===== src/rtl/tile_pkg.sv =====
// Shared types and index helpers for the tile flatten loader.
package tile_pkg;

   typedef enum logic {
      LOAD,
      FULL
   } tile_state_t;

   // Column-major slot of element (r,c) in the flattened tile vector.
   function automatic int unsigned slot(input int unsigned r, input int unsigned c,
                                        input int unsigned rows);
      return c * rows + r;
   endfunction

   function automatic int unsigned idx_width(input int unsigned n);
      return (n > 1) ? $clog2(n) : 1;
   endfunction

endpackage


===== src/rtl/tile_flatten_loader_if.sv =====
// Element-stream and tile-stream handshake bundle for tile_flatten_loader.
interface tile_flatten_loader_if #(
   parameter int unsigned BIT_WIDTH = 4,
   parameter int unsigned ROWS      = 8,
   parameter int unsigned COLS      = 8
);
   localparam int unsigned N  = ROWS * COLS;
   localparam int unsigned CW = $clog2(N + 1);

   logic                   in_valid;
   logic                   in_ready;
   logic [BIT_WIDTH-1:0]   in_data;
   logic                   tile_valid;
   logic                   tile_ready;
   logic [N*BIT_WIDTH-1:0] tile_data;
   logic [CW-1:0]          fill_count;

   modport master (
      output in_valid, in_data, tile_ready,
      input  in_ready, tile_valid, tile_data, fill_count
   );

   modport slave (
      input  in_valid, in_data, tile_ready,
      output in_ready, tile_valid, tile_data, fill_count
   );

endinterface


===== src/rtl/tile_bank.sv =====
// One ROWS x COLS element register array, written by (row,col) and read as a
// column-major flattened vector.
module tile_bank
   import tile_pkg::*;
#(
   parameter int unsigned BIT_WIDTH = 4,
   parameter int unsigned ROWS      = 8,
   parameter int unsigned COLS      = 8
) (
   input  logic                          clk,
   input  logic                          rst_n,
   input  logic                          we,
   input  logic [idx_width(ROWS)-1:0]    row,
   input  logic [idx_width(COLS)-1:0]    col,
   input  logic [BIT_WIDTH-1:0]          wdata,
   output logic [ROWS*COLS*BIT_WIDTH-1:0] flat
);
   localparam int unsigned RW  = idx_width(ROWS);
   localparam int unsigned CLW = idx_width(COLS);

   logic [BIT_WIDTH-1:0] mem_q [ROWS][COLS];

   always_ff @(posedge clk or negedge rst_n) begin
      if (!rst_n) begin
         for (int r = 0; r < ROWS; r++) begin
            for (int c = 0; c < COLS; c++) begin
               mem_q[r][c] <= '0;
            end
         end
      end else begin
         for (int r = 0; r < ROWS; r++) begin
            for (int c = 0; c < COLS; c++) begin
               if (we && row == RW'(r) && col == CLW'(c)) begin
                  mem_q[r][c] <= wdata;
               end
            end
         end
      end
   end

   for (genvar r = 0; r < ROWS; r++) begin : g_row
      for (genvar c = 0; c < COLS; c++) begin : g_col
         localparam int unsigned K = slot(r, c, ROWS);
         assign flat[K*BIT_WIDTH +: BIT_WIDTH] = mem_q[r][c];
      end
   end

endmodule


===== src/rtl/tile_flatten_loader.sv =====
// Loads a ROWS x COLS tile from a row-major element stream and presents it as a
// column-major flat bus. Define TILE_FLATTEN_LOADER_PINGPONG_EN for two banks.
module tile_flatten_loader
   import tile_pkg::*;
#(
   parameter int unsigned BIT_WIDTH = 4,
   parameter int unsigned ROWS      = 8,
   parameter int unsigned COLS      = 8
) (
   input logic                  clk,
   input logic                  rst_n,
   input logic                  flush,
   tile_flatten_loader_if.slave bus
);
   localparam int unsigned N   = ROWS * COLS;
   localparam int unsigned CW  = $clog2(N + 1);
   localparam int unsigned RW  = idx_width(ROWS);
   localparam int unsigned CLW = idx_width(COLS);

   logic [RW-1:0]  row_q;
   logic [CLW-1:0] col_q;
   logic [CW-1:0]  fill_q;
   logic           store_en;
   logic           last_col;
   logic           last_row;
   logic           complete;
   logic           handshake;

   // A flush that coincides with an accepted element drops that element.
   assign store_en  = bus.in_valid && bus.in_ready && !flush;
   assign last_col  = (col_q == CLW'(COLS - 1));
   assign last_row  = (row_q == RW'(ROWS - 1));
   assign complete  = store_en && last_col && last_row;
   assign handshake = bus.tile_valid && bus.tile_ready;

   assign bus.fill_count = fill_q;

   always_ff @(posedge clk or negedge rst_n) begin
      if (!rst_n) begin
         row_q  <= '0;
         col_q  <= '0;
         fill_q <= '0;
      end else if (flush) begin
         row_q  <= '0;
         col_q  <= '0;
         fill_q <= '0;
      end else if (store_en) begin
         if (last_col) begin
            col_q <= '0;
            row_q <= last_row ? '0 : row_q + RW'(1);
         end else begin
            col_q <= col_q + CLW'(1);
         end
         fill_q <= complete ? '0 : fill_q + CW'(1);
      end
   end

`ifdef TILE_FLATTEN_LOADER_PINGPONG_EN
   tile_state_t            state_q [2];
   logic                   wr_q;
   logic                   rd_q;
   logic [N*BIT_WIDTH-1:0] flat0;
   logic [N*BIT_WIDTH-1:0] flat1;

   // Completion and handshake always target different banks, so both may fire.
   always_ff @(posedge clk or negedge rst_n) begin
      if (!rst_n) begin
         state_q[0] <= LOAD;
         state_q[1] <= LOAD;
         wr_q       <= 1'b0;
         rd_q       <= 1'b0;
      end else begin
         if (complete) begin
            state_q[wr_q] <= FULL;
            wr_q          <= ~wr_q;
         end
         if (handshake) begin
            state_q[rd_q] <= LOAD;
            rd_q          <= ~rd_q;
         end
      end
   end

   assign bus.in_ready   = (state_q[wr_q] == LOAD);
   assign bus.tile_valid = (state_q[rd_q] == FULL);
   assign bus.tile_data  = rd_q ? flat1 : flat0;

   tile_bank #(
      .BIT_WIDTH (BIT_WIDTH),
      .ROWS      (ROWS),
      .COLS      (COLS)
   ) u_bank0 (
      .clk   (clk),
      .rst_n (rst_n),
      .we    (store_en && !wr_q),
      .row   (row_q),
      .col   (col_q),
      .wdata (bus.in_data),
      .flat  (flat0)
   );

   tile_bank #(
      .BIT_WIDTH (BIT_WIDTH),
      .ROWS      (ROWS),
      .COLS      (COLS)
   ) u_bank1 (
      .clk   (clk),
      .rst_n (rst_n),
      .we    (store_en && wr_q),
      .row   (row_q),
      .col   (col_q),
      .wdata (bus.in_data),
      .flat  (flat1)
   );
`else
   tile_state_t state_q;

   always_ff @(posedge clk or negedge rst_n) begin
      if (!rst_n) begin
         state_q <= LOAD;
      end else begin
         case (state_q)
            LOAD:    if (complete)  state_q <= FULL;
            FULL:    if (handshake) state_q <= LOAD;
            default: state_q <= LOAD;
         endcase
      end
   end

   assign bus.in_ready   = (state_q == LOAD);
   assign bus.tile_valid = (state_q == FULL);

   tile_bank #(
      .BIT_WIDTH (BIT_WIDTH),
      .ROWS      (ROWS),
      .COLS      (COLS)
   ) u_bank0 (
      .clk   (clk),
      .rst_n (rst_n),
      .we    (store_en),
      .row   (row_q),
      .col   (col_q),
      .wdata (bus.in_data),
      .flat  (bus.tile_data)
   );
`endif

endmodule


===== src/flat_wrapper.sv =====
// flat-port wrapper written by rule: the top's interface ports become plain ports
module tile_flatten_loader_flat import tile_pkg::*;
#(
   parameter int unsigned BIT_WIDTH = 4,
   parameter int unsigned ROWS      = 8,
   parameter int unsigned COLS      = 8
)
  (clk, rst_n, flush, bus_in_valid, bus_in_data, bus_tile_ready, bus_in_ready, bus_tile_valid, bus_tile_data, bus_fill_count);
  tile_flatten_loader_if #(.BIT_WIDTH(BIT_WIDTH), .ROWS(ROWS), .COLS(COLS)) bus_i ();
  input logic clk;
  input logic rst_n;
  input logic flush;
  input wire logic [$bits(bus_i.in_valid)-1:0] bus_in_valid;
  input wire logic [$bits(bus_i.in_data)-1:0] bus_in_data;
  input wire logic [$bits(bus_i.tile_ready)-1:0] bus_tile_ready;
  output wire logic [$bits(bus_i.in_ready)-1:0] bus_in_ready;
  output wire logic [$bits(bus_i.tile_valid)-1:0] bus_tile_valid;
  output wire logic [$bits(bus_i.tile_data)-1:0] bus_tile_data;
  output wire logic [$bits(bus_i.fill_count)-1:0] bus_fill_count;
  assign bus_i.in_valid = bus_in_valid;
  assign bus_i.in_data = bus_in_data;
  assign bus_i.tile_ready = bus_tile_ready;
  assign bus_in_ready = bus_i.in_ready;
  assign bus_tile_valid = bus_i.tile_valid;
  assign bus_tile_data = bus_i.tile_data;
  assign bus_fill_count = bus_i.fill_count;
  tile_flatten_loader #(.BIT_WIDTH(BIT_WIDTH), .ROWS(ROWS), .COLS(COLS)) u_core (.clk(clk), .rst_n(rst_n), .flush(flush), .bus(bus_i));
endmodule

===== config.mk =====
export PLATFORM = ihp-sg13g2
export DESIGN_NAME = tile_flatten_loader_flat
export DESIGN_NICKNAME = d
export VERILOG_FILES = /design/src/rtl/tile_pkg.sv /design/src/rtl/tile_flatten_loader_if.sv /design/src/rtl/tile_bank.sv /design/src/rtl/tile_flatten_loader.sv /design/src/flat_wrapper.sv
export SDC_FILE = /design/constraint.sdc
export NUM_CORES = 1
export LEC_CHECK = 0
export BUFFER_PORTS_ARGS = -buffer_cell sg13g2_buf_1
export CAP_MARGIN = 20
export CORE_ASPECT_RATIO = 0.7
export CORE_UTILIZATION = 55
export CTS_BUF_LIST = sg13g2_buf_4
export DETAILED_ROUTE_END_ITERATION = 10
export HOLD_SLACK_MARGIN = 0.08
export PLACE_DENSITY = 0.94
export SLEW_MARGIN = 30
export SYNTH_ARGS = -nofsm -noshare
export SYNTH_HDL_FRONTEND = slang
export SYNTH_SLANG_ARGS = --single-unit

===== constraint.sdc =====
create_clock -name clk -period 1.5 [get_ports clk]
set_input_delay 0.15 -clock clk [delete_from_list [all_inputs] [get_ports clk]]
set_output_delay 0.15 -clock clk [all_outputs]
set_load 0.02 [all_outputs]

===== ihp-sg13g2_excerpts/config.mk =====
# From ihp-sg13g2/config.mk (excerpt)
# The design's config.mk overrides what is set with ?=.
export DONT_USE_CELLS += \
sg13g2_lgcp_1 \
sg13g2_sighold \
sg13g2_slgcp_1 \
sg13g2_dfrbp_2
export MIN_ROUTING_LAYER    ?= Metal2
export MAX_ROUTING_LAYER    ?= Metal5

===== ihp-sg13g2_excerpts/tech.lef =====
# From ihp-sg13g2/lef/sg13g2_tech.lef (excerpt)
LAYER Metal2
  TYPE ROUTING ;
  DIRECTION VERTICAL ;
  PITCH 0.48 ;
  WIDTH 0.20 ;
END Metal2
LAYER Metal3
  TYPE ROUTING ;
  DIRECTION HORIZONTAL ;
  PITCH 0.42 ;
  WIDTH 0.20 ;
END Metal3
LAYER Metal4
  TYPE ROUTING ;
  DIRECTION VERTICAL ;
  PITCH 0.48 ;
  WIDTH 0.20 ;
END Metal4
LAYER Metal5
  TYPE ROUTING ;
  DIRECTION HORIZONTAL ;
  PITCH 0.42 ;
  WIDTH 0.20 ;
END Metal5
# From ihp-sg13g2/lef/sg13g2_stdcell.lef (excerpt)
SITE CoreSite
  CLASS CORE ;
  SIZE 0.48 BY 3.78 ;
END CoreSite

===== ihp-sg13g2_excerpts/setRC.tcl =====
# From ihp-sg13g2/setRC.tcl (excerpt)
# Resistance in kohm and capacitance in pF, per um of wire. Final timing uses extracted values instead.
set_layer_rc -layer Metal2 -resistance 2.53519E-03 -capacitance 1.69121E-04
set_layer_rc -layer Metal3 -resistance 1.54329E-03 -capacitance 1.82832E-04
set_layer_rc -layer Metal4 -resistance 6.31424E-04 -capacitance 1.66454E-04
set_layer_rc -layer Metal5 -resistance 6.84051E-04 -capacitance 8.57431E-05
set_wire_rc -signal -resistance 2.07259E-03 -capacitance 1.73072E-04
set_wire_rc -clock -resistance 2.48603E-03 -capacitance 1.44812E-04

===== ihp-sg13g2_excerpts/cells.lib =====
/* An excerpt, not the whole library; the values are those that the flow read. It holds, for a
   selection of cell families, the type with the most instances after synthesis of the first run.
   Some cells of the worst setup path after layout of the first run are included. Some of that
   path's arcs have their delay table, with only the index points near the path's slews and loads.
   Of an arc's conditions, only those that set its delay on the path are kept. The other tables are
   samples, cut to their first index points. Everything else is left out. */
/* ihp-sg13g2/lib/sg13g2_stdcell_typ_1p20V_25C.lib */
library (sg13g2_stdcell_typ_1p20V_25C) {
  delay_model : table_lookup;
  capacitive_load_unit (1,pf);
  leakage_power_unit : "1pW";
  time_unit : "1ns";
  voltage_unit : "1V";
  input_threshold_pct_fall : 50;
  input_threshold_pct_rise : 50;
  nom_temperature : 25;
  nom_voltage : 1.2;
  output_threshold_pct_fall : 50;
  output_threshold_pct_rise : 50;
  slew_lower_threshold_pct_fall : 20;
  slew_lower_threshold_pct_rise : 20;
  slew_upper_threshold_pct_fall : 80;
  slew_upper_threshold_pct_rise : 80;
  operating_conditions (sg13g2_stdcell_typ_1p20V_25C) {
    process : 1;
    temperature : 25;
    voltage : 1.2;
  }
  lu_table_template (TIMING_DELAY_7x7ds1) {
    variable_1 : input_net_transition;
    variable_2 : total_output_net_capacitance;
  }
  power_lut_template (passive_POWER_7x1ds1) {
    variable_1 : input_transition_time;
  }
  cell (sg13g2_buf_1) {
    area : 7.2576;
    cell_leakage_power : 110.317;
    pin (X) {
      direction : "output";
      function : "A";
      timing () {
        related_pin : "A";
        timing_sense : positive_unate;
        timing_type : combinational;
        cell_fall (TIMING_DELAY_7x7ds1) {
          index_1 ("0.0186, 0.0966, 0.174");
          index_2 ("0.039, 0.0648");
          values ( \
            "0.142774, 0.200168", \
            "0.177085, 0.234525", \
            "0.198522, 0.256115" \
          );
        }
      }
    }
    pin (A) {
      direction : "input";
      capacitance : 0.00226339;
    }
  }
  cell (sg13g2_dfrbpq_1) {
    area : 48.9888;
    cell_leakage_power : 510.516;
    pin (Q) {
      direction : "output";
      function : "IQ";
    }
    pin (CLK) {
      direction : "input";
      capacitance : 0.00276968;
      internal_power () {
        rise_power (passive_POWER_7x1ds1) {
          index_1 ("0.0186, 0.0966, 0.174");
          values ( \
            "0.0110468, 0.0106605, 0.0106869" \
          );
        }
      }
    }
    pin (D) {
      direction : "input";
      capacitance : 0.00141962;
    }
    pin (RESET_B) {
      direction : "input";
      capacitance : 0.00508666;
    }
    ff (IQ,IQN) {
      clear : "RESET_B'";
      clocked_on : "CLK";
      next_state : "D";
    }
  }
  cell (sg13g2_mux2_1) {
    area : 18.144;
    cell_leakage_power : 246.339;
    pin (X) {
      direction : "output";
      function : "(!S*A0)+(S*A1)";
      timing () {
        related_pin : "S";
        timing_sense : negative_unate;
        timing_type : combinational;
        when : "(A0 * !A1)";
        cell_fall (TIMING_DELAY_7x7ds1) {
          index_1 ("0.174, 0.3294, 0.6408");
          index_2 ("0.001, 0.0234, 0.039");
          values ( \
            "0.193266, 0.259153, 0.295551", \
            "0.223782, 0.289763, 0.326061", \
            "0.268417, 0.334422, 0.370815" \
          );
        }
      }
    }
    pin (A0) {
      direction : "input";
      capacitance : 0.00278055;
    }
    pin (A1) {
      direction : "input";
      capacitance : 0.00288461;
    }
    pin (S) {
      direction : "input";
      capacitance : 0.00505031;
    }
  }
  cell (sg13g2_nand3_1) {
    area : 9.072;
    pin (Y) {
      direction : "output";
      function : "!(A*B*C)";
      timing () {
        related_pin : "B";
        timing_sense : negative_unate;
        timing_type : combinational;
        cell_fall (TIMING_DELAY_7x7ds1) {
          index_1 ("0.0966, 0.174, 0.3294, 0.6408");
          index_2 ("0.039, 0.0648, 0.108");
          values ( \
            "0.316535, 0.470481, 0.727995", \
            "0.349713, 0.504202, 0.761771", \
            "0.411013, 0.569884, 0.82877", \
            "0.514605, 0.689952, 0.960926" \
          );
        }
      }
    }
    pin (A) {
      direction : "input";
      capacitance : 0.00287977;
    }
    pin (B) {
      direction : "input";
      capacitance : 0.00300949;
    }
    pin (C) {
      direction : "input";
      capacitance : 0.00297917;
    }
  }
  cell (sg13g2_nor2_1) {
    area : 7.2576;
    pin (Y) {
      direction : "output";
      function : "!(A+B)";
      timing () {
        related_pin : "A";
        timing_sense : negative_unate;
        timing_type : combinational;
        cell_rise (TIMING_DELAY_7x7ds1) {
          index_1 ("0.0966, 0.174, 0.3294");
          index_2 ("0.001, 0.0234, 0.039");
          values ( \
            "0.0656106, 0.20404, 0.294121", \
            "0.078468, 0.231196, 0.322426", \
            "0.0942048, 0.278964, 0.376611" \
          );
        }
      }
    }
    pin (A) {
      direction : "input";
      capacitance : 0.00304068;
    }
    pin (B) {
      direction : "input";
      capacitance : 0.00291906;
    }
  }
  cell (sg13g2_nor2_2) {
    area : 10.8864;
    cell_leakage_power : 165.861;
    pin (Y) {
      direction : "output";
      function : "!(A+B)";
    }
    pin (A) {
      direction : "input";
      capacitance : 0.00580332;
    }
    pin (B) {
      direction : "input";
      capacitance : 0.00560432;
    }
  }
}

; ---- The excerpt's cells in the synthesized netlist of the first run
[synth_cell_usage]
columns = lib_cell, n, total_area_um2
row1 = dfrbpq_1, 270, 13227.0
row2 = mux2_1, 256, 4644.9
row3 = nor2_2, 34, 370.1
row4 = buf_1, 32, 232.2
row5 = nand3_1, 15, 136.1
row6 = nor2_1, 10, 72.6
row7 = types not in the excerpt (25), 125, 1576.6
row8 = all cells, 742, 20259.5

; ---- Cell delays on the worst setup path of the routed design of the first run
; Loads are pin plus wire capacitance. Wire resistance can move a delay away from a plain table lookup.
[layout_launch]
kind = input to register
input_arrival_ns = 0.1500
[layout_arcs]
columns = lib_cell, arc, edges, input_wire_delay_ns, input_slew_ns, fanout, load_cap_pF, cell_delay_ns
row1 = dlygate4sd3_1, A -> X, fall -> fall, 0.0001, 0.0003, 1, 0.0027, 0.3547
row2 = buf_1, A -> X, fall -> fall, 0.0000, 0.0362, 8, 0.0448, 0.1631
row3 = nor2_1, A -> Y, fall -> rise, 0.0006, 0.1432, 5, 0.0220, 0.2112
row4 = nand3_1, B -> Y, rise -> fall, 0.0002, 0.2070, 4, 0.0401, 0.3685
row5 = nor2_2, B -> Y, fall -> rise, 0.0017, 0.3496, 4, 0.0268, 0.2224
row6 = mux2_1, S -> X, rise -> fall, 0.0002, 0.1821, 1, 0.0090, 0.2184
[layout_capture]
t_arrival_ns = 1.6913
required_ns = 1.7624
path_slack_ns = 0.0711

==> results.toml, run 1 <==
[yosys]
synth_most_common_cell = "dfrbpq_1"
ys_types = 31
yosysTopAreaCellShare_pct = 65.3
syn_avg_cell_area_um2 = 27.3
synth_seq_cells = 270
ys.flop_type = "dfrbpq_1"
synthTopCellsByCount = "dfrbpq_1 (270), mux2_1 (256), nor2_2 (34), buf_1 (32), nand2_2 (27)"
synthesis.nets = 751
ys_seq_area_share_pct = 65.3
yosysWarnings = 1
synth_area_mm2 = 0.0203
netlist_top_cells_area = "dfrbpq_1 (65%), mux2_1 (23%), nor2_2 (1.8%), nand2_2 (1.5%), buf_8 (1.4%)"
synth_top_cell_by_area = "dfrbpq_1"
synthCells = 742

[global_routing]
overflow = 0
grt_use_total_pct = 10.5
grt_max_degree = 9
grt_pass1_vias = 7733
antenna_found_initial = 0
grt_pass1_wl_mm = 62.6

[setup_path]
critical_path.top_delay_family = "simple AND/OR/NAND/NOR gates"
path_cells = "dlygate4sd3_1 > buf_1 > nor2_1 > nand3_1 > nor2_2 > mux2_1"
crit_type = "input pin to flip-flop"
crit_path_max_fanout = 8
crit_buf_inv = 2
end_kind = "flip-flop"
crit_required_ns = 1.76
worstRegToRegCells = 5
r2r_end = "u_core.u_bank0.flat[132]$_DFFE_PN0P_"
critical-path-max-stage-delay_ns = 0.37
critical-path-slowest-cell = "nand3_1"
r2r_slack_ns = 0.09
cp_data_arrival_time_ns = 1.69
rr_startpoint = "u_core.bus.tile_valid$_DFF_PN0_"
crit_path_start_kind = "input pin"
crit_start = "flush"

[min_path]
min_path_cells = 5
min_to = "u_core.row_q[2]$_DFFE_PN0P_"
min_path_type = "input pin to flip-flop"
min-delay-start = "bus_in_valid"

[drt]
routed_wl_mm = 42.5
first_pass_iters = 4
drcViolationCount = 0
drtIter0Drc = 277
vias_per_cell = 6.00
vias = 6968
ant_nets = 0
wl_per_cell_um = 36.6

[die]
die_w_um = 264
rows = 42
start_util_pct = 55.7
die_area_mm2 = 0.0517
taps = 0
ios = 274
core-area_mm2 = 0.0363
die_h_um = 196

[layout]
final_area_mm2 = 0.0235
fill_cells = 1583
finalNonFillerCells = 1162
drive_gt1_share_pct = 13.0
area_growth_pct = 16.0
nNetsFinal = 1145
diodes = 0
fin_util_pct = 64.7

[cts]
cts_root_buffer = "buf_4"
clk_path_buf_depth = 3
numClockSinks = 270
cts_made_buffers = 52
clkTransAtPathRegs_ns = 0.05
cts_resized = 0
htree_levels = 3
cts_tree = "built"
clock_latency_ns = 0.40

[timing]
setup_violations = 0
skew_ns = 0.0282
slew_viol_final = 0
fin_ws_ns = 0.0711
drv_fanout = 0
rsz0062_at_grt = "no"
max_slew_margin_pct = 83.0
period_minus_slack_ns = 1.43
worstMarginPinSlew_ns = 0.427
fin_crit_sh_pct = 95.3
fmax_mhz = 700
hold_viol_final = 0
tns_ns = 0

[pwr]
p_leak_nw = 961
ir_drop_uv = 6380
cellPowerDensity_mw_per_mm2 = 581

[placed_design]
pre_cts_ws_ns = 0.0423
dpl.cell_count = 1078
gp_congestion = 0.590
place_area_mm2 = 0.0225
portBuffers = 273
place_hpwl_mm = 33.7

[run_status]
status = "complete, no violations"

[flow_run]
maxCapViolCount = 0
## final cells by class
| type | count | area (um2) | area share, % |
|---|---|---|---|
| Clock inverter | 23 | 132 | 0.564 |
| Multi-Input combinational cell | 407 | 6260 | 26.6 |
| Clock buffer | 57 | 827 | 3.52 |
| Sequential cell | 270 | 13200 | 56.3 |
| Timing Repair Buffer | 400 | 3030 | 12.9 |
| Inverter | 5 | 27.2 | 0.116 |
## flip-flops by register name, summed over array words and instances (netlist names)
register / cells
u_core.u_bank0.flat: 256
u_core.bus.fill_count: 7
u_core.col_q: 3
u_core.row_q: 3
u_core.bus.tile_valid: 1
## logic make-up after synthesis
family                 synth area share, %
multiplexers                          22.9
XOR/XNOR                             0.430
flip-flops                            65.3
buffers and inverters                 3.83
AO/OA/AOI/OAI                        0.797
AND/OR/NAND/NOR                       6.73
## metal layers
metal	GRT usage, %	wire (um)	part of all wire (%)	vias up
Metal1	-	-	-	3610
Metal2	23.9	21500	51	3298
Metal5	0	0	0	-
Metal3	18.5	20600	49	60
Metal4	0	309	0.73	0
## report_power, final
group	total (mW)	switching, mW	internal (mW)
Sequential	9.95	0.0576	9.89
Clock	3.12	1.67	1.45
Combinational	0.587	0.399	0.188
## worst min-delay path: cells and delay by family
| kind | cells | cell delay (ns) |
|---|---|---|
| buf+inv | 1 | 0.06 |
| xor+xnor | 1 | 0.08 |
| simple gates | 3 | 0.18 |
## how the worst max path moves through the flow
| stage | end | slack [ns] | depth (start not counted) |
|---|---|---|---|
| after floorplan | u_core.u_bank0.flat[236]$_DFFE_PN0P_ | 0.38 | 6 |
| after detailed placement | u_core.u_bank0.flat[132]$_DFFE_PN0P_ | 0.04 | 6 |
| final | u_core.u_bank0.flat[132]$_DFFE_PN0P_ | 0.07 | 6 |
| after global routing | u_core.u_bank0.flat[6]$_DFFE_PN0P_ | 0.009 | 5 |
| after CTS | u_core.u_bank0.flat[132]$_DFFE_PN0P_ | 0.08 | 6 |
| after global placement | u_core.u_bank0.flat[167]$_DFFE_PN0P_ | 0.08 | 6 |
## cells in the final DEF (no fill, tap or decap), types with 5 or more instances in the layout
cell type / n
a21oi_1: 7
buf_1: 375
buf_2: 16
buf_4: 59
dfrbpq_1: 270
inv_1: 26
mux2_1: 256
nand2_1: 6
nand2_2: 27
nand3_1: 15
nor2_1: 10
nor2_2: 34
nor3_1: 5
o21ai_1: 7
## metrics by stage
step           total power [mW]  hold slack [ns]
6_report                   13.7            0.125
5_1_grt                    14.0           0.0958
4_1_cts                    13.7           0.0848
3_5_place_dp               10.7            0.301
3_3_place_gp               10.6            0.304
2_1_floorplan              10.4            0.224
## repair_timing
| action | CTS | global route |
|---|---|---|
| hold buffers | 3 | 1 |
| setup buffers | 0 | 0 |
| hold endpoints to repair | 7 | 1 |
Power figures use the tool's default switching activity.
==> run 2, diff against run 1 <==
--- a/config.mk
+++ b/config.mk
@@ -12,7 +12,7 @@
 export CTS_BUF_LIST = sg13g2_buf_4
 export DETAILED_ROUTE_END_ITERATION = 10
 export HOLD_SLACK_MARGIN = 0.08
-export PLACE_DENSITY = 0.94
+export PLACE_DENSITY = 0.89
 export SLEW_MARGIN = 30
 export SYNTH_ARGS = -nofsm -noshare
 export SYNTH_HDL_FRONTEND = slang
==> run 2 against run 1 <==
Compared with the run above:
- register-to-register slack improved by 0.02 ns
- combinational power grew 3%
- global-route usage barely moved
- maximum frequency increased by 2.8%
- critical path depth down 1
- clock power rose by 2%
- via count fell by 0.14%
- critical endpoint is now u_core.u_bank0.flat[17]$_DFFE_PN0P_
- highest routed layer unchanged
==> results.toml, run 2 (synthesis gave the netlist of run 1 again) <==
[run_status]
status = "complete, no violations"

[timing]
period_minus_slack_ns = 1.39
fmax_mhz = 719
drv_fanout = 0
holdWs_ns = 0.132
max_slew_margin_pct = 83.1
worstMarginPinSlew_ns = 0.424
rsz0062_at_grt = "no"
fin_crit_sh_pct = 92.7
setup_violations = 0
skew_ns = 0.0266
slew_viol_final = 0
fin_ws_ns = 0.110
hold_viol_final = 0
tns_ns = 0

[pwr]
ir_drop_uv = 4470
power.switching_mw = 2.17
p_clk_share_pct = 23.1
p_leak_nw = 942
p_sw_share_pct = 15.8
seqPwrFrac_pct = 72.5
p_comb_share_pct = 4.4
total_power_mw = 13.7
cellPowerDensity_mw_per_mm2 = 579
internal_power_mw = 11.6

[layout]
final_area_mm2 = 0.0237
mostFrequentLayoutCells = "buf_1 (358), dfrbpq_1 (270), mux2_1 (256), buf_4 (64), nor2_2 (34)"
nNetsFinal = 1149
largest_register_ffs = 256
diodes = 0
area_growth_pct = 17.1
drive_gt1_share_pct = 15.1
mostFrequentLayoutCell = "buf_1"

[die]
rows = 42
die_area_mm2 = 0.0517
start_util_pct = 55.7
die_w_um = 264
ios = 274
core-area_mm2 = 0.0363
die_h_um = 196
taps = 0

[drt]
wl_per_cell_um = 36.0
drt-metal2-wl_mm = 21.2
drcViolationCount = 0
vias = 6958
routed_wl_mm = 42.2
vias_per_cell = 5.94
route.metal3.wl_mm = 20.7
first_pass_iters = 4
ant_nets = 0
drtIter0Drc = 251
metal4WireLength_um = 290

[placed_design]
place_hpwl_mm = 33.0
pre_cts_ws_ns = 0.121
gp_congestion = 0.570
portBuffers = 273
place_area_mm2 = 0.0227

[setup_path]
worstRegToRegCells = 5
crit_type = "flip-flop to flip-flop"
end_kind = "flip-flop"
cp_data_arrival_time_ns = 1.66
crit_path_max_fanout = 7
crit_required_ns = 1.77
crit_path_start_kind = "flip-flop"
r2r_slack_ns = 0.11

[cts]
cts_root_buffer = "buf_4"
htree_levels = 3
clock_latency_ns = 0.40
clk_path_buf_depth = 3
cts_tree = "built"
cts_made_buffers = 51
numClockSinks = 270
clkTransAtPathRegs_ns = 0.05
cts_setup_buffers = 0

[min_path]
min_path_cells = 2
min_path_type = "input pin to flip-flop"

[global_routing]
antenna_found_initial = 0
grt_use_total_pct = 10.5
grt_pass1_vias = 7726
grt_pass1_wl_mm = 62.1
grt_max_degree = 9
overflow = 0

[flow_run]
maxCapViolCount = 0
[run 2: final cells by class]
type | instances | area, um2
clock buffer | 57 | 827
timing repair buffer | 405 | 3220
multi-input combinational | 407 | 6260
fill | 1629 | 12600
sequential | 270 | 13200
clock inverter | 27 | 163
inverter | 5 | 27.2
[run 2: power groups by stage]
stage / Combinational [mW] / Clock [mW] / Sequential, mW
3_5_place_dp: 0.605 / 0 / 10.1
3_3_place_gp: 0.599 / 0 / 10.1
4_1_cts: 0.612 / 3.17 / 9.95
6_report: 0.604 / 3.17 / 9.95
2_1_floorplan: 0.229 / 0 / 10.2
5_1_grt: 0.654 / 3.45 / 9.95
[run 2: path summary, 6_finish.rpt]
check	startpoint	endpoint
worst min-delay path	bus_in_data[0]	u_core.u_bank0.flat[180]$_DFFE_PN0P_
min in group asynchronous	rst_n	u_core.u_bank0.flat[126]$_DFFE_PN0P_
worst max-delay path	u_core.bus.tile_valid$_DFF_PN0_	u_core.u_bank0.flat[17]$_DFFE_PN0P_
worst max register to register	u_core.bus.tile_valid$_DFF_PN0_	u_core.u_bank0.flat[17]$_DFFE_PN0P_
worst min register to register	u_core.u_bank0.flat[178]$_DFFE_PN0P_	u_core.u_bank0.flat[178]$_DFFE_PN0P_
max in group asynchronous	rst_n	u_core.bus.tile_valid$_DFF_PN0_
[run 2: stage by stage]
stage / cells / util (%)
floorplan: 742 / -
global placement: 1084 / 62.4
detailed placement: 1084 / 62.4
CTS: 1171 / 65.2
global route: 1171 / 65.2
finish: 1171 / 65.2
[run 2: worst max-delay path: stages (launching register included)]
cell	delay, ns
dfrbpq_1	0.20
nand2b_2	0.19
buf_1	0.14
nor4_2	0.36
nand2_2	0.22
mux2_1	0.18
[run 2: routing by layer]
metal	global-route usage (%)	part of all wire, %	vias up
Metal2	23.6	50	3302
Metal3	18.7	49	48
Metal5	0	0	-
Metal4	0.00826	0.69	0
Metal1	-	-	3608
[run 2: timing repair]
| action | 4_1_cts | 5_1_grt |
|---|---|---|
| hold buffers | 3 | 0 |
| resized for setup | 0 | 0 |
| hold endpoints to repair | 4 | 0 |
==> run 3, diff against run 2 <==
--- a/config.mk
+++ b/config.mk
@@ -8,11 +8,11 @@
 export BUFFER_PORTS_ARGS = -buffer_cell sg13g2_buf_1
 export CAP_MARGIN = 20
 export CORE_ASPECT_RATIO = 0.7
-export CORE_UTILIZATION = 55
+export CORE_UTILIZATION = 59
 export CTS_BUF_LIST = sg13g2_buf_4
 export DETAILED_ROUTE_END_ITERATION = 10
 export HOLD_SLACK_MARGIN = 0.08
-export PLACE_DENSITY = 0.89
+export PLACE_DENSITY = 0.95
 export SLEW_MARGIN = 30
 export SYNTH_ARGS = -nofsm -noshare
 export SYNTH_HDL_FRONTEND = slang
==> constraint.sdc (replaced) <==
create_clock -name clk -period 1.6 [get_ports clk]
set_input_delay 0.16 -clock clk [delete_from_list [all_inputs] [get_ports clk]]
set_output_delay 0.16 -clock clk [all_outputs]
set_load 0.02 [all_outputs]
==> run 3 against run 2 <==
Compared with the run above:
- global-route usage rose by 0.77 points
- largest cell class unchanged
- routed wire length is 1.4% higher
- critical endpoint is now u_core.u_bank0.flat[185]$_DFFE_PN0P_
- sequential power is 6.2% lower
- final area down 0.62%
- critical path depth fell by 1
- core utilization is 5.4 points higher
==> results.toml, run 3 (synthesis gave the netlist of run 1 again) <==
[timing]
setup_violations = 0
fmax_mhz = 697
tns_ns = 0
hold_viol_final = 0
rsz0062_at_grt = "no"
skew_ns = 0.0158
fin_crit_sh_pct = 89.6
max_slew_margin_pct = 83.6
holdWs_ns = 0.136
worstMarginPinSlew_ns = 0.412
drv_fanout = 0
period_minus_slack_ns = 1.43
slew_viol_final = 0

[cts]
clk_path_buf_depth = 3
htree_levels = 3
cts_made_buffers = 50
clkTransAtPathRegs_ns = 0.05
cts_tree = "built"
cts_root_buffer = "buf_4"
clock_latency_ns = 0.39
numClockSinks = 270

[die]
taps = 0
die_w_um = 256
die_area_mm2 = 0.0487
core-area_mm2 = 0.0334
rows = 40
ios = 274
die_h_um = 190
start_util_pct = 60.7

[flow_run]
maxCapViolCount = 0

[layout]
mostFrequentLayoutCells = "buf_1 (377), dfrbpq_1 (270), mux2_1 (256), buf_4 (60), nor2_2 (34)"
fin_util_pct = 70.6
nNetsFinal = 1146
regArea_mm2 = 0.0132
drive_gt1_share_pct = 13.5
largest_register_ffs = 256
mostFrequentLayoutCell = "buf_1"
diodes = 0
final_area_mm2 = 0.0236
multiInputGateArea_mm2 = 0.00626
area_growth_pct = 16.3
fill_cells = 1306

[placed_design]
place_area_mm2 = 0.0226
gp_congestion = 0.589
place_hpwl_mm = 34.2
portBuffers = 273

[global_routing]
overflow = 0
grt_pass1_vias = 7740
grt_use_total_pct = 11.2
grt_pass1_wl_mm = 62.9
grt_max_degree = 9
antenna_found_initial = 0

[drt]
routed_wl_mm = 42.8
vias_per_cell = 6.19
vias = 7181
first_pass_iters = 4
ant_nets = 0
drtIter0Drc = 327
wl_per_cell_um = 36.9
drcViolationCount = 0

[pwr]
ir_drop_uv = 7090
cellPowerDensity_mw_per_mm2 = 542
p_leak_nw = 784

[setup_path]
crit_path_max_fanout = 7
rr_startpoint = "u_core.row_q[2]$_DFFE_PN0P_"
crit_required_ns = 1.86
crit_start = "u_core.row_q[2]$_DFFE_PN0P_"
r2r_slack_ns = 0.17
cp_data_arrival_time_ns = 1.69
end_kind = "flip-flop"
crit_path_start_kind = "flip-flop"
crit_type = "flip-flop to flip-flop"

[min_path]
min-delay-start = "bus_in_data[1]"
min_path_type = "input pin to flip-flop"

[run_status]
status = "complete, no violations"
==> run 3: changes by cell type in the layout (fill, tap and decap cells not counted), moves of 2 or more <==
cell           change
buf_1             +19
buf_2             -15
inv_1              -8
buf_4              -4
dlygate4sd3_1      -2
inv_4              -2
==> run 3: power by group <==
part           switching, mW  internal (mW)
clock network           1.54           1.35
logic                  0.377          0.188
registers             0.0585           9.27
total                   1.98           10.8
==> run 3: metal layers <==
metal	vias up	GRT usage, %	routed length [um]
Metal3	116	20.0	20900
Metal1	3613	-	-
Metal5	-	0	34
Metal4	8	0	505
Metal2	3444	25.5	21400
==> run 3: metrics by stage <==
step	setup WS, ns	total power [mW]	instances
global placement	0.150	10.0	1081
finish	0.166	12.8	1160
global route	0.0387	13.1	1160
floorplan	0.478	9.74	742
CTS	0.161	12.8	1160
detailed placement	0.0961	10.0	1084
==> run 3: cell type report <==
cell class	count	share of cell area, %
clock buffer	57	3.51
clock inverter	18	0.446
inverter	5	0.115
multi-input combinational	407	26.5
sequential	270	56.1
timing repair buffer	403	13.3
==> run 3: final timing paths <==
kind | endpoint | depth (start not counted)
max in group asynchronous | u_core.u_bank0.flat[186]$_DFFE_PN0P_ | 4
worst max-delay path | u_core.u_bank0.flat[185]$_DFFE_PN0P_ | 4
worst max register to register | u_core.u_bank0.flat[185]$_DFFE_PN0P_ | 4
worst min-delay path | u_core.u_bank0.flat[245]$_DFFE_PN0P_ | 2
worst min register to register | u_core.u_bank0.flat[37]$_DFFE_PN0P_ | 1
min in group asynchronous | u_core.u_bank0.flat[216]$_DFFE_PN0P_ | 2
==> run 3: critical path, cell delays in order (launching register included) <==
cell,delay [ns]
dfrbpq_1,0.30
nor2b_2,0.22
nand3_1,0.35
nor2_2,0.24
mux2_1,0.20
==> run 3: repair_timing <==
item / 4_1_cts / 5_1_grt
hold buffers: 1 / 0
endpoints found under the hold margin: 1 / 0
setup buffers: 0 / 0
resized for setup: 0 / 0
